## config.mk

```make
export PLATFORM = asap7
export DESIGN_NAME = dcache_refill
export DESIGN_NICKNAME = d
export VERILOG_FILES = /design/src/rtl/dcache_refill.sv
export SDC_FILE = /design/constraint.sdc
export NUM_CORES = 1
export LEC_CHECK = 0
export CAP_MARGIN = 20
export CORE_MARGIN = 1.5
export CORE_UTILIZATION = 63
export CORNER = WC
export DETAILED_ROUTE_END_ITERATION = 10
export DONT_BUFFER_PORTS = 1
export PLACE_DENSITY = 0.81
export SYNTH_ARGS = -nofsm -noshare
export SYNTH_HDL_FRONTEND = slang
export SYNTH_SLANG_ARGS = --single-unit
```

## constraint.sdc

```tcl
# times in ps, capacitances in fF
create_clock -name clk -period 449 [get_ports clk]
set_input_delay 22.45 -clock clk [delete_from_list [all_inputs] [get_ports clk]]
set_output_delay 22.45 -clock clk [all_outputs]
set_load 0.5 [all_outputs]
```

## src/rtl/dcache_refill.sv

```systemverilog
// dcache_refill: line-refill engine for the 1 KB direct-mapped data cache
// (64 lines x 16 bytes, two 64-bit quadwords per line, tag in addr[31:10]).
//
// A miss reported in E1 is latched in IDLE. A line read is requested from the
// memory port, the two returning beats are written into the cache through the
// write_*_xx port, and the pipeline is stalled (refill_busy) until the engine
// returns to IDLE. An invalidate that hits the line being filled suppresses the
// remaining cache writes, but beats are still consumed and the pulses still fire.
//
// Optional feature: define DC_CRITICAL_WORD_FIRST_EN to request the missed
// quadword first (mem_addr[3] = miss addr[3]); otherwise quadword 0 comes first.
//
// Ports:
//   clk, reset          core clock, synchronous active-high reset
//   dc_miss_e1          miss strobe (only accepted in IDLE)
//   dc_addr_e1          miss address
//   inv_en_e1           line invalidate strobe
//   inv_index_e1        invalidated line index (addr[9:4])
//   mem_req/mem_addr    line read request, held until mem_ack
//   mem_ack             request accepted
//   mem_rvalid/rdata    returning 64-bit read beats
//   write_xx            cache write strobe
//   write_addr_xx       quadword-aligned cache write address
//   write_data_xx       cache write data
//   write_be_xx         byte enables (8'hFF with every write)
//   refill_busy         pipeline stall, high in every non-IDLE state
//   crit_valid/data     one-cycle pulse carrying the missed quadword
//   refill_done         one-cycle pulse when the refill finishes

`ifndef VA_BITS
`define VA_BITS 32
`endif

module dcache_refill (
    input  logic                clk,
    input  logic                reset,
    input  logic                dc_miss_e1,
    input  logic [`VA_BITS-1:0] dc_addr_e1,
    input  logic                inv_en_e1,
    input  logic [9:4]          inv_index_e1,
    output logic                mem_req,
    output logic [`VA_BITS-1:0] mem_addr,
    input  logic                mem_ack,
    input  logic                mem_rvalid,
    input  logic [63:0]         mem_rdata,
    output logic                write_xx,
    output logic [`VA_BITS-1:0] write_addr_xx,
    output logic [63:0]         write_data_xx,
    output logic [7:0]          write_be_xx,
    output logic                refill_busy,
    output logic                crit_valid,
    output logic [63:0]         crit_data,
    output logic                refill_done
);

    typedef enum logic [2:0] {
        StIdle,
        StReq,
        StBeat0,
        StBeat1,
        StDone
    } state_e;

    state_e                  state_q;
    logic [`VA_BITS-1:4]     line_q;       // line address of the refill
    logic                    miss_qw_q;    // quadword that actually missed
    logic                    first_qw_q;   // quadword returned by the first beat
    logic                    kill_q;       // line invalidated mid-fill

    logic                    mem_req_q;
    logic [`VA_BITS-1:0]     mem_addr_q;
    logic                    write_q;
    logic [`VA_BITS-1:0]     write_addr_q;
    logic [63:0]             write_data_q;
    logic [7:0]              write_be_q;
    logic                    busy_q;
    logic                    crit_valid_q;
    logic [63:0]             crit_data_q;
    logic                    done_q;

    logic                    inv_hit;
    logic                    kill_d;
    logic                    miss_first_qw;
    logic                    beat_take;
    logic                    beat_qw;

    // Byte offset within the quadword never matters to a line refill.
    logic unused_addr_bits;
    assign unused_addr_bits = ^dc_addr_e1[2:0];

    always_comb begin
        inv_hit   = 1'b0;
        kill_d    = kill_q;
        beat_take = 1'b0;
        beat_qw   = 1'b0;

        inv_hit = inv_en_e1 && (inv_index_e1 == line_q[9:4]) && (state_q != StIdle);
        // A hit in the same cycle as a beat already kills that beat's write.
        kill_d  = kill_q | inv_hit;

        beat_take = mem_rvalid && ((state_q == StBeat0) || (state_q == StBeat1));
        // Second beat carries the other quadword of the line (wrap order).
        beat_qw   = first_qw_q ^ (state_q == StBeat1);
    end

`ifdef DC_CRITICAL_WORD_FIRST_EN
    assign miss_first_qw = dc_addr_e1[3];
`else
    assign miss_first_qw = 1'b0;
`endif

    always_ff @(posedge clk) begin
        if (reset) begin
            state_q      <= StIdle;
            line_q       <= '0;
            miss_qw_q    <= 1'b0;
            first_qw_q   <= 1'b0;
            kill_q       <= 1'b0;
            mem_req_q    <= 1'b0;
            mem_addr_q   <= '0;
            write_q      <= 1'b0;
            write_addr_q <= '0;
            write_data_q <= '0;
            write_be_q   <= 8'h00;
            busy_q       <= 1'b0;
            crit_valid_q <= 1'b0;
            crit_data_q  <= '0;
            done_q       <= 1'b0;
        end else begin
            // Pulses default low every cycle.
            write_q      <= 1'b0;
            write_be_q   <= 8'h00;
            crit_valid_q <= 1'b0;
            done_q       <= 1'b0;
            kill_q       <= kill_d;

            if (beat_take) begin
                write_q      <= ~kill_d;
                write_be_q   <= kill_d ? 8'h00 : 8'hFF;
                write_addr_q <= {line_q, beat_qw, 3'b000};
                write_data_q <= mem_rdata;
                // Critical word is reported even when its write is killed.
                if (beat_qw == miss_qw_q) begin
                    crit_valid_q <= 1'b1;
                    crit_data_q  <= mem_rdata;
                end
            end

            unique case (state_q)
                StIdle: begin
                    kill_q <= 1'b0;
                    if (dc_miss_e1) begin
                        line_q     <= dc_addr_e1[`VA_BITS-1:4];
                        miss_qw_q  <= dc_addr_e1[3];
                        first_qw_q <= miss_first_qw;
                        mem_addr_q <= {dc_addr_e1[`VA_BITS-1:4], miss_first_qw, 3'b000};
                        mem_req_q  <= 1'b1;
                        busy_q     <= 1'b1;
                        state_q    <= StReq;
                    end
                end
                StReq: begin
                    if (mem_ack) begin
                        mem_req_q <= 1'b0;
                        state_q   <= StBeat0;
                    end
                end
                StBeat0: begin
                    if (mem_rvalid) begin
                        state_q <= StBeat1;
                    end
                end
                StBeat1: begin
                    if (mem_rvalid) begin
                        done_q  <= 1'b1;
                        state_q <= StDone;
                    end
                end
                StDone: begin
                    busy_q  <= 1'b0;
                    kill_q  <= 1'b0;
                    state_q <= StIdle;
                end
                default: begin
                    busy_q    <= 1'b0;
                    mem_req_q <= 1'b0;
                    kill_q    <= 1'b0;
                    state_q   <= StIdle;
                end
            endcase
        end
    end

    assign mem_req       = mem_req_q;
    assign mem_addr      = mem_addr_q;
    assign write_xx      = write_q;
    assign write_addr_xx = write_addr_q;
    assign write_data_xx = write_data_q;
    assign write_be_xx   = write_be_q;
    assign refill_busy   = busy_q;
    assign crit_valid    = crit_valid_q;
    assign crit_data     = crit_data_q;
    assign refill_done   = done_q;

endmodule

```

Word-level counts from Yosys, hierarchy flattened
Index checks and enable logic that the tools add are counted.
{"block": "word_totals", "reg_bits": 203, "latchBits": 0, "ramBits": 0, "mem_bits_ro": 0, "inputBits": 108, "elab_cells": 57, "mem_count": 0}
{"block": "op_classes", "addsub": 0, "mul": 0, "div_mod_pow": 0, "order_cmp": 0, "n_eq_ne": 10, "shifts": 0, "mux": 12, "n_bitwise": 6, "n_reduce_logical": 16}
{"cell": "$mux 3", "n": 4}
{"cell": "$pmux 3 s4", "n": 1}
{"cell": "$mux 8", "n": 1}
{"cell": "$ne 2x2->1 const B", "n": 4}
{"cell": "$eq 3x2->1 const B", "n": 2}
{"cell": "$eq 6x6->1", "n": 1}
{"cell": "$reduce_and 2->1", "n": 3}
{"cell": "$reduce_or 2->1", "n": 3}
{"cell": "$reduce_or 3->1", "n": 2}
{"cell": "$not 1->1", "n": 5}
{"cell": "$mux 1", "n": 4}
{"cell": "$reduce_and 4->1", "n": 1}
{"cell": "$eq 3x1->1 const B", "n": 1}
{"cell": "$eq 3x3->1 const B", "n": 1}
{"cell": "$logic_and 1x1->1", "n": 3}
{"cell": "$logic_not 3->1", "n": 1}
{"cell": "$pmux 1 s3", "n": 1}
{"cell": "$reduce_and 3->1", "n": 1}
{"cell": "$reduce_bool 3->1", "n": 1}
{"cell": "$pmux 1 s2", "n": 1}
{"cell": "$eq 1x1->1", "n": 1}
{"cell": "$logic_or 1x1->1", "n": 1}
{"cell": "$or 1x1->1", "n": 1}

Longest topological paths before layout
Gate-level depths: netlist of run 1.
{"block": "depth", "ltp_word": 5, "depth_mapped": 8, "ltp_nobuf": 4}

Worst setup path before layout of run 1
No wires, ideal clock.
{"block": "synth_timing", "kind": "reg-to-reg", "start": "register miss_qw_q", "end": "register crit_data_q[57], in the netlist crit_data[57]", "setup_time_ps": 27.6, "t_arrival_ps": 363.0, "slack_ps": 58.4, "stages_incl_launch_ff": 8, "path_buffers": 3, "period_less_slack_ps": 390.6, "cell_sequence": "DFFHQNx1 -> XOR2x2 -> OR4x1 -> BUFx6f -> BUFx4f -> NAND2x1 -> OA211x2 -> BUFx2"}
{"block": "synth_between", "elab_chain_len": 2}
{"item": "start, declared", "line_no": "66", "text": "logic miss_qw_q;"}
{"item": "start signal, assigned", "line_no": "154", "text": "miss_qw_q <= dc_addr_e1[3];"}
{"item": "$eq 1x1->1", "line_no": "143", "text": "if (beat_qw == miss_qw_q) begin"}
{"item": "$reduce_and 2->1 (no line)"}
{"item": "end signal, assigned", "line_no": "145", "text": "crit_data_q <= mem_rdata;"}
{"item": "end, declared", "line_no": "78", "text": "logic [63:0] crit_data_q;"}
Every way passes these cells.
A chain may end at the register's enable or synchronous reset.

Final worst setup path of run 1
{"block": "layout_timing", "start": "register miss_qw_q", "end": "register crit_data_q[60], in the netlist crit_data[60]"}
The elaborated chain is that of the path after synthesis.

==> impl_metrics.env, run 1 <==
export IMPL_status="finished, final reports clean"
export IMPL_yosys_warnings=1
export IMPL_critPathMostFrequentCell="BUFx6f"
export IMPL_drv_slew=0
export IMPL_yosys_cell_types_count=24
export IMPL_layout_drive_gt1_share_pct=56.6
export IMPL_fin_area_sq_um=148
export IMPL_grt_max_degree=77
export IMPL_first_pass_iters=4
export IMPL_syn_area_per_cell_sq_um=0.120
export IMPL_totalNegativeSetupSlack_ps=0
export IMPL_cp_max_fo=34
export IMPL_die_y_microns=17.3
export IMPL_grt_pass1_wl_microns=4060
export IMPL_setup_worst_path_class="register to register"
export IMPL_p_leak_uw=1.99
export IMPL_post_dp_hpwl_microns=1780
export IMPL_num_antenna_cells=0
export IMPL_final_nets=1345
export IMPL_crit_buf_inv=3
export IMPL_cts_buffers=17
export IMPL_place_gp_congestion=0.566
export IMPL_dieWidth_microns=17.3
export IMPL_yosys_area_top_type="DFFHQNx1"
export IMPL_fp_dieArea_sq_um=298
export IMPL_grt_pass1_vias=7618
export IMPL_hold_path_class="input port to register"
export IMPL_grt_overflow_total=0
export IMPL_synthCells=1067
export IMPL_async_reset_ff_share_pct=0
export IMPL_fp_row_count=52
export IMPL_syn_to_final_growth_pct=15.4
export IMPL_synthDominantCellAreaShare_pct=44.4
export IMPL_slew_headroom_pct=44.3
export IMPL_skew_ps=10.5
export IMPL_clock_path_buffers=2
export IMPL_path_delay_family="buffers and inverters"
export IMPL_setup_violations=0
export IMPL_core_sq_um=199
export IMPL_vias_per_cell=6.99
export IMPL_drc=0
export IMPL_path_cells="XOR2x2 > OR4x1 > BUFx6f > BUFx6f > NAND2x1 > OA211x2 > BUFx2"
export IMPL_p_total_uw=916
export IMPL_insertion_delay_ps=126
export IMPL_hold_viol=0
export IMPL_cp_data_arrival_time_ps=546
export IMPL_drv_cap=0
export IMPL_avgRoutedWirePerCell_microns=2.33
export IMPL_clock_root_buffer="BUFx4"
export IMPL_dp_slack_ps=40.1
export IMPL_period_needed_ps=443
export IMPL_netlist_area_sq_um=128
export IMPL_cpMaxStageDelayCell="DFFHQNx1"
export IMPL_ys_top_cells_by_area="DFFHQNx1 (44%), OA211x2 (17%), BUFx2 (13%)"
export IMPL_p_per_area_mw_per_mm2=6200
export IMPL_initial_utilization_pct=64.3
export IMPL_peakVddDrop_v=0.00278
export IMPL_tightest_slew_ps=178
export IMPL_synth_seq_area_share_pct=44.4
export IMPL_start_kind="register"
export IMPL_finalCritPeriodShare_pct=98.7
export IMPL_ant_nets=0
export IMPL_timing_final_ws_setup_ps=5.69
export IMPL_critPathMaxStageDelay_ps=96
export IMPL_htree_levels=4
export IMPL_drtIter0Drc=213
export IMPL_io_buffers=0
export IMPL_end_kind="register"
export IMPL_place_area_sq_um=113
export IMPL_grt_usage_pct=10.4
export IMPL_final_cell_mix="BUFx2 (397), INVx1 (195), DFFHQNx1 (195)"
export IMPL_final_common_cell="BUFx2"
export IMPL_rsz0062_at_grt="false"
export IMPL_cp_required_ps=551
export IMPL_pin_count=313
export IMPL_ys_ff_latch=195
export IMPL_cts_tree="built"
export IMPL_routed_wirelength_microns=3150
export IMPL_path_clk_slew_ps=29
export IMPL_synth_main_ff_cell="DFFHQNx1"
export IMPL_num_vias=9454
export IMPL_cts_sinks=195
export IMPL_max_freq_ghz=2.26
## layer usage
layer / share of wire (%) / track usage [%] / wire, microns
M6: 0 / 0 / 0
M2: 31 / 22.1 / 988
M5: 5.4 / 4.02 / 171
M4: 16 / 6.51 / 495
M7: 0 / 0 / 0
M3: 47 / 18.9 / 1500
## tightest hold or removal path, cell delays in order
cell and delay (ps):
BUFx2 23, BUFx2 29, OA211x2 47, BUFx2 29
## cell type report
cell class              instances  area, sq um
flip-flops and latches        195         56.9
repair buffers                409         30.5
inverters                     196         8.62
well taps                     104         3.03
multi-input cells             411         42.2
tie cells                       7        0.306
clock inverters                11         2.32
clock buffers                  20         4.04
fillers                       711         51.5
## power breakdown
part / switching, uW / internal (uW) / leakage, uW
clock network: 163 / 162 / 0.107
logic: 60.5 / 76.6 / 1.38
registers: 13.6 / 438 / 0.507
## per-stage QoR
step,utilization [%],std cells,hold slack (ps)
3_5_place_dp,56.7,933,15.7
2_1_floorplan,-,1073,13.8
6_report,74.2,1353,3.44
3_3_place_gp,56.7,933,15.6
4_1_cts,67.0,1158,-55.3
5_1_grt,74.2,1353,-1.08
## flip-flops by register name, summed over array words and instances, names as in the netlist
| register | flops |
|---|---|
| crit_data | 64 |
| crit_valid | 1 |
| kill_q | 1 |
| mem_addr | 28 |
| mem_req | 1 |
| miss_qw_q | 1 |
| refill_busy | 1 |
| refill_done | 1 |
| state_q | 3 |
| write_addr_xx | 29 |
| write_be_xx | 1 |
| write_data_xx | 64 |
## cell families (layout without fill, tap and decap cells)
| family | count (synthesis) | after routing | synth area share (%) |
|---|---|---|---|
| compound gates | 196 | 196 | 17.8 |
| xor+xnor | 7 | 7 | 0.876 |
| flops | 195 | 195 | 44.4 |
| simple gates | 208 | 208 | 14.3 |
| buf+inv | 460 | 636 | 22.6 |
| other cells | 1 | 7 | 0.0341 |
## final timing paths
path                 start            end  slack (ps)  cells after the start
max              miss_qw_q  crit_data[60]           6                      7
min          mem_rdata[17]  crit_data[17]           3                      4
max reg2reg      miss_qw_q  crit_data[60]           6                      7
min reg2reg     state_q[0]     crit_valid         106                      2
## repair_timing
item	4_1_cts	5_1_grt
endpoints found under the setup margin	0	1
gates resized for setup	0	2
hold endpoints to repair	167	147
setup buffers	0	0
hold buffers	194	195
## synthesized netlist by cell type, drive strengths merged (2+ instances only)
cell type / instances
NAND2: 125
OR2: 64
AND2: 5
OA211: 186
OR3: 2
DFFHQN: 195
OR4: 4
OA21: 3
XNOR2: 6
INV: 196
NOR2: 5
AO21: 4
AND3: 2
BUF: 264
(Power assumes the default switching activity.)
==> inputs of run 2 (changes only) <==
==> constraint.sdc (replaced) <==
# times in ps, capacitances in fF
create_clock -name clk -period 493 [get_ports clk]
set_input_delay 24.65 -clock clk [delete_from_list [all_inputs] [get_ports clk]]
set_output_delay 24.65 -clock clk [all_outputs]
set_load 5 [all_outputs]
==> run 2 against run 1 <==
Net effect:
- utilization decreased by 0.80 points
- clock power rose by 4%
- first-iteration DRC count up 17%
- largest cell class unchanged
- largest power group unchanged
==> impl_metrics.env, run 2 (synthesis results as in run 1) <==
export IMPL_setup_violations=0
export IMPL_grt_overflow_total=0
export IMPL_drc=0
export IMPL_rrSetupSlack_ps=20
export IMPL_reg2reg_depth=6
export IMPL_p_leak_uw=2.00
export IMPL_final_common_cell="BUFx2"
export IMPL_grt_pass1_wl_microns=4060
export IMPL_clock_path_buffers=2
export IMPL_final_nets=1313
export IMPL_crit_buf_inv=2
export IMPL_finalCritPeriodShare_pct=96.0
export IMPL_cp_required_ps=594
export IMPL_fin_util_pct=73.4
export IMPL_clockPowerShare_pct=37.2
export IMPL_end_kind="register"
export IMPL_grt_usage_pct=10.5
export IMPL_dieWidth_microns=17.3
export IMPL_drv_slew=0
export IMPL_num_antenna_cells=0
export IMPL_cts_tree="built"
export IMPL_pwr_share_seq_pct=45.4
export IMPL_power_switching_uw=244
export IMPL_path_cells="XOR2x2 > OR4x1 > BUFx5 > NAND2x1 > OA211x2 > BUFx2"
export IMPL_timing_final_ws_setup_ps=19.6
export IMPL_fp_row_count=52
export IMPL_post_dp_hpwl_microns=1760
export IMPL_avgRoutedWirePerCell_microns=2.33
export IMPL_cts_sinks=195
export IMPL_die_y_microns=17.3
export IMPL_cp_max_fo=60
export IMPL_path_delay_family="buffers and inverters"
export IMPL_rr_endpoint="crit_data[20]"
export IMPL_period_needed_ps=473
export IMPL_start_kind="register"
export IMPL_num_vias=9117
export IMPL_hold_viol=0
export IMPL_max_freq_ghz=2.11
export IMPL_min_to="write_data_xx[17]"
export IMPL_layout_drive_gt1_share_pct=55.6
export IMPL_cts_buffers=17
export IMPL_n_fill_cell=764
export IMPL_path_clk_slew_ps=28
export IMPL_grt_pass1_vias=7692
export IMPL_tightest_slew_ps=238
export IMPL_routed_wirelength_microns=3080
export IMPL_cpMaxStageDelayCell="DFFHQNx1"
export IMPL_vias_per_cell=6.90
export IMPL_place_gp_congestion=0.559
export IMPL_critPathMaxStageDelay_ps=94
export IMPL_syn_to_final_growth_pct=14.2
export IMPL_comb_power_share_pct=17.4
export IMPL_rsz0062_at_grt="false"
export IMPL_insertion_delay_ps=125
export IMPL_peakVddDrop_v=0.00291
export IMPL_final_cell_mix="BUFx2 (369), DFFHQNx1 (195), INVx1 (194)"
export IMPL_setup_worst_path_class="register to register"
export IMPL_hold_path_class="input port to register"
export IMPL_status="finished, final reports clean"
export IMPL_p_per_area_mw_per_mm2=6200
export IMPL_p_int_uw=662
export IMPL_cp_data_arrival_time_ps=574
export IMPL_fp_dieArea_sq_um=298
export IMPL_io_buffers=0
export IMPL_clock_root_buffer="BUFx4"
export IMPL_slew_headroom_pct=25.8
export IMPL_hp_start="mem_rdata[17]"
export IMPL_skew_ps=9.36
export IMPL_ant_nets=0
export IMPL_core_sq_um=199
export IMPL_htree_levels=4
export IMPL_drv_cap=0
export IMPL_dp_slack_ps=70.7
export IMPL_worstHoldPathCells=4
export IMPL_p_total_uw=907
export IMPL_switching_share_pct=26.9
export IMPL_first_pass_iters=4
export IMPL_initial_utilization_pct=64.3
export IMPL_pin_count=313
export IMPL_grt_max_degree=89
export IMPL_totalNegativeSetupSlack_ps=0
export IMPL_post_cts_resized=0
export IMPL_drtIter0Drc=250
export IMPL_r2r_start="miss_qw_q"
-- run 2: final cells by class --
| type | instances | area [sq um] | area share (%) |
|---|---|---|---|
| repair buffers | 377 | 28.1 | 19.2 |
| tie cells | 7 | 0.306 | 0.209 |
| well taps | 104 | 3.03 | 2.07 |
| flip-flops and latches | 195 | 56.9 | 38.9 |
| inverters | 196 | 8.65 | 5.91 |
| clock buffers | 25 | 5.54 | 3.79 |
| clock inverters | 7 | 1.65 | 1.13 |
| multi-input cells | 411 | 42.2 | 28.9 |
-- run 2: worst min-delay path, cell delays in order --
cell and delay (ps):
BUFx2 19, BUFx2 25, OR2x2 26, OA211x2 31
-- run 2: repair_timing --
| action | in CTS | in global routing |
|---|---|---|
| setup buffers | 0 | 0 |
| hold endpoints to repair | 166 | 164 |
| hold buffers | 193 | 169 |
-- run 2: worst max path at each step --
stage / start / endpoint / slack, ps / depth (start not counted)
2_1_floorplan: miss_qw_q / crit_data[57] / 102 / 7
3_3_place_gp: state_q[2] / write_addr_xx[31] / 72 / 5
3_5_place_dp: state_q[2] / write_addr_xx[5] / 71 / 5
4_1_cts: miss_qw_q / crit_data[17] / 44 / 6
5_1_grt: state_q[2] / crit_data[20] / 10 / 6
6_report: miss_qw_q / crit_data[20] / 20 / 6
-- run 2: routing by layer --
metal | share of wire (%) | up-vias | track usage (%) | routed length [microns]
M3 | 48 | 788 | 19.5 | 1480
M6 | 0.033 | 2 | 0 | 1
M1 | - | 3419 | - | -
M5 | 5.8 | 6 | 3.98 | 179
M7 | 0 | - | 0 | 0
M4 | 15 | 195 | 6.81 | 452
M2 | 31 | 4707 | 21.4 | 960
-- run 2: power by group through the flow --
stage	Sequential, uW	Clock (uW)	Combinational, uW
detailed placement	424	0	112
floorplan	423	0	126
CTS	412	338	136
global placement	424	0	111
global route	413	350	163
finish	412	338	157
-- run 2: metrics by stage --
stage	hold WS, ps	instances	cell area, sq um
CTS	-78.1	1153	134
finish	5.64	1322	146
floorplan	16.0	1073	128
global route	-0.279	1322	146
global placement	17.9	928	113
detailed placement	17.8	928	113
==> inputs of run 3 (changes only) <==
Settings changed: RECOVER_POWER set to 50.
==> run 3 against run 2 <==
Net effect:
- register-to-register slack about the same
- clock-buffer cell count unchanged
- design area about the same
- global-route usage unchanged
- largest power group unchanged
==> impl_metrics.env, run 3 (synthesis results as in run 1) <==
export IMPL_pin_count=313
export IMPL_tightest_slew_ps=238
export IMPL_n_fill_cell=763
export IMPL_io_buffers=0
export IMPL_fp_row_count=52
export IMPL_slew_headroom_pct=25.8
export IMPL_final_cell_mix="BUFx2 (369), DFFHQNx1 (195), INVx1 (194)"
export IMPL_hold_path_class="input port to register"
export IMPL_status="finished, final reports clean"
export IMPL_drtIter0Drc=250
export IMPL_grt_max_degree=89
export IMPL_cts_buffers=17
export IMPL_place_area_sq_um=113
export IMPL_htree_levels=4
export IMPL_timing_final_ws_setup_ps=19.6
export IMPL_layout_drive_gt1_share_pct=55.5
export IMPL_cts_tree="built"
export IMPL_fp_dieArea_sq_um=298
export IMPL_insertion_delay_ps=125
export IMPL_p_per_area_mw_per_mm2=6200
export IMPL_hold_viol=0
export IMPL_dr_wl_m4_microns=452
export IMPL_grt_overflow_total=0
export IMPL_dieWidth_microns=17.3
export IMPL_clock_path_buffers=2
export IMPL_setup_violations=0
export IMPL_num_vias=9118
export IMPL_ant_nets=0
export IMPL_first_pass_iters=4
export IMPL_drc=0
export IMPL_cts_sinks=195
export IMPL_end_kind="register"
export IMPL_setup_worst_path_class="register to register"
export IMPL_max_freq_ghz=2.11
export IMPL_grt_pass1_wl_microns=4060
export IMPL_post_dp_hpwl_microns=1760
export IMPL_reg2reg_depth=6
export IMPL_totalNegativeSetupSlack_ps=0
export IMPL_cp_data_arrival_time_ps=574
export IMPL_post_cts_resized=0
export IMPL_cts_setup_buffers=0
export IMPL_m3_length_microns=1480
export IMPL_core_sq_um=199
export IMPL_wl_m2_microns=960
export IMPL_num_antenna_cells=0
export IMPL_skew_ps=9.34
export IMPL_start_kind="register"
export IMPL_finalCritPeriodShare_pct=96.0
export IMPL_vias_per_cell=6.90
export IMPL_cp_required_ps=594
export IMPL_p_total_uw=907
export IMPL_drv_cap=0
export IMPL_rsz0062_at_grt="false"
export IMPL_multiInputGateArea_sq_um=42.2
export IMPL_period_needed_ps=473
export IMPL_place_gp_congestion=0.559
export IMPL_final_nets=1313
export IMPL_grt_pass1_vias=7692
export IMPL_avgRoutedWirePerCell_microns=2.33
export IMPL_clock_root_buffer="BUFx4"
export IMPL_regArea_sq_um=56.9
export IMPL_syn_to_final_growth_pct=14.2
export IMPL_initial_utilization_pct=64.3
export IMPL_worstHoldPathCells=4
export IMPL_final_common_cell="BUFx2"
export IMPL_routed_wirelength_microns=3080
export IMPL_p_leak_uw=2.00
export IMPL_die_y_microns=17.3
export IMPL_cp_max_fo=60
export IMPL_peakVddDrop_v=0.00291
export IMPL_path_clk_slew_ps=28
export IMPL_grt_usage_pct=10.5
export IMPL_drv_slew=0
export IMPL_dp_slack_ps=70.7
export IMPL_fin_area_sq_um=146
==> run 3: cell types whose count changed in the layout (fill, tap and decap cells not counted) <==
cell / delta
OR3x1: +1
OR3x2: -1
==> run 3: per-layer routing <==
layer / part of all wire (%) / up-vias / track usage (%)
M1: - / 3419 / -
M7: 0 / - / 0
M3: 48 / 788 / 19.5
M2: 31 / 4708 / 21.4
M5: 5.8 / 6 / 3.98
M6: 0.033 / 2 / 0
M4: 15 / 195 / 6.81
==> run 3: final cells by class <==
type,instances,area share [%]
multi-input combinational,411,28.8
timing repair buffer,377,19.2
inverter,196,5.91
clock inverter,7,1.13
tap,104,2.07
sequential,195,38.9
tie,7,0.209
clock buffer,25,3.79
==> run 3: worst max-delay path, stage by stage (launching register included) <==
cell and delay, ps:
DFFHQNx1 94, XOR2x2 55, OR4x1 71, BUFx5 79, NAND2x1 40, OA211x2 48
BUFx2 31
==> run 3: path summary, 6_finish.rpt <==
kind / from / endpoint / slack [ps]
worst min register to register: state_q[0] / crit_valid / 107
worst max-delay path: miss_qw_q / crit_data[20] / 20
worst max register to register: miss_qw_q / crit_data[20] / 20
worst min-delay path: mem_rdata[17] / write_data_xx[17] / 6
==> run 3: through the flow <==
stage	util (%)	hold slack (ps)	instances
after detailed placement	56.5	17.8	928
after floorplan	-	16.0	1073
after CTS	67.2	-78.1	1153
after global routing	73.4	-0.279	1322
after global placement	56.5	17.9	928
final	73.4	5.64	1322
==> run 3: power by group <==
part	leakage [uW]	switching (uW)	total [uW]	internal (uW)
registers	0.507	12.4	412	399
clock network	0.130	143	338	195
logic	1.36	88.7	157	67.4
==> run 3: what timing repair did <==
item                                    in CTS  in global routing
hold endpoints to repair                   166                164
endpoints found under the setup margin       0                  0
hold buffers                               193                169
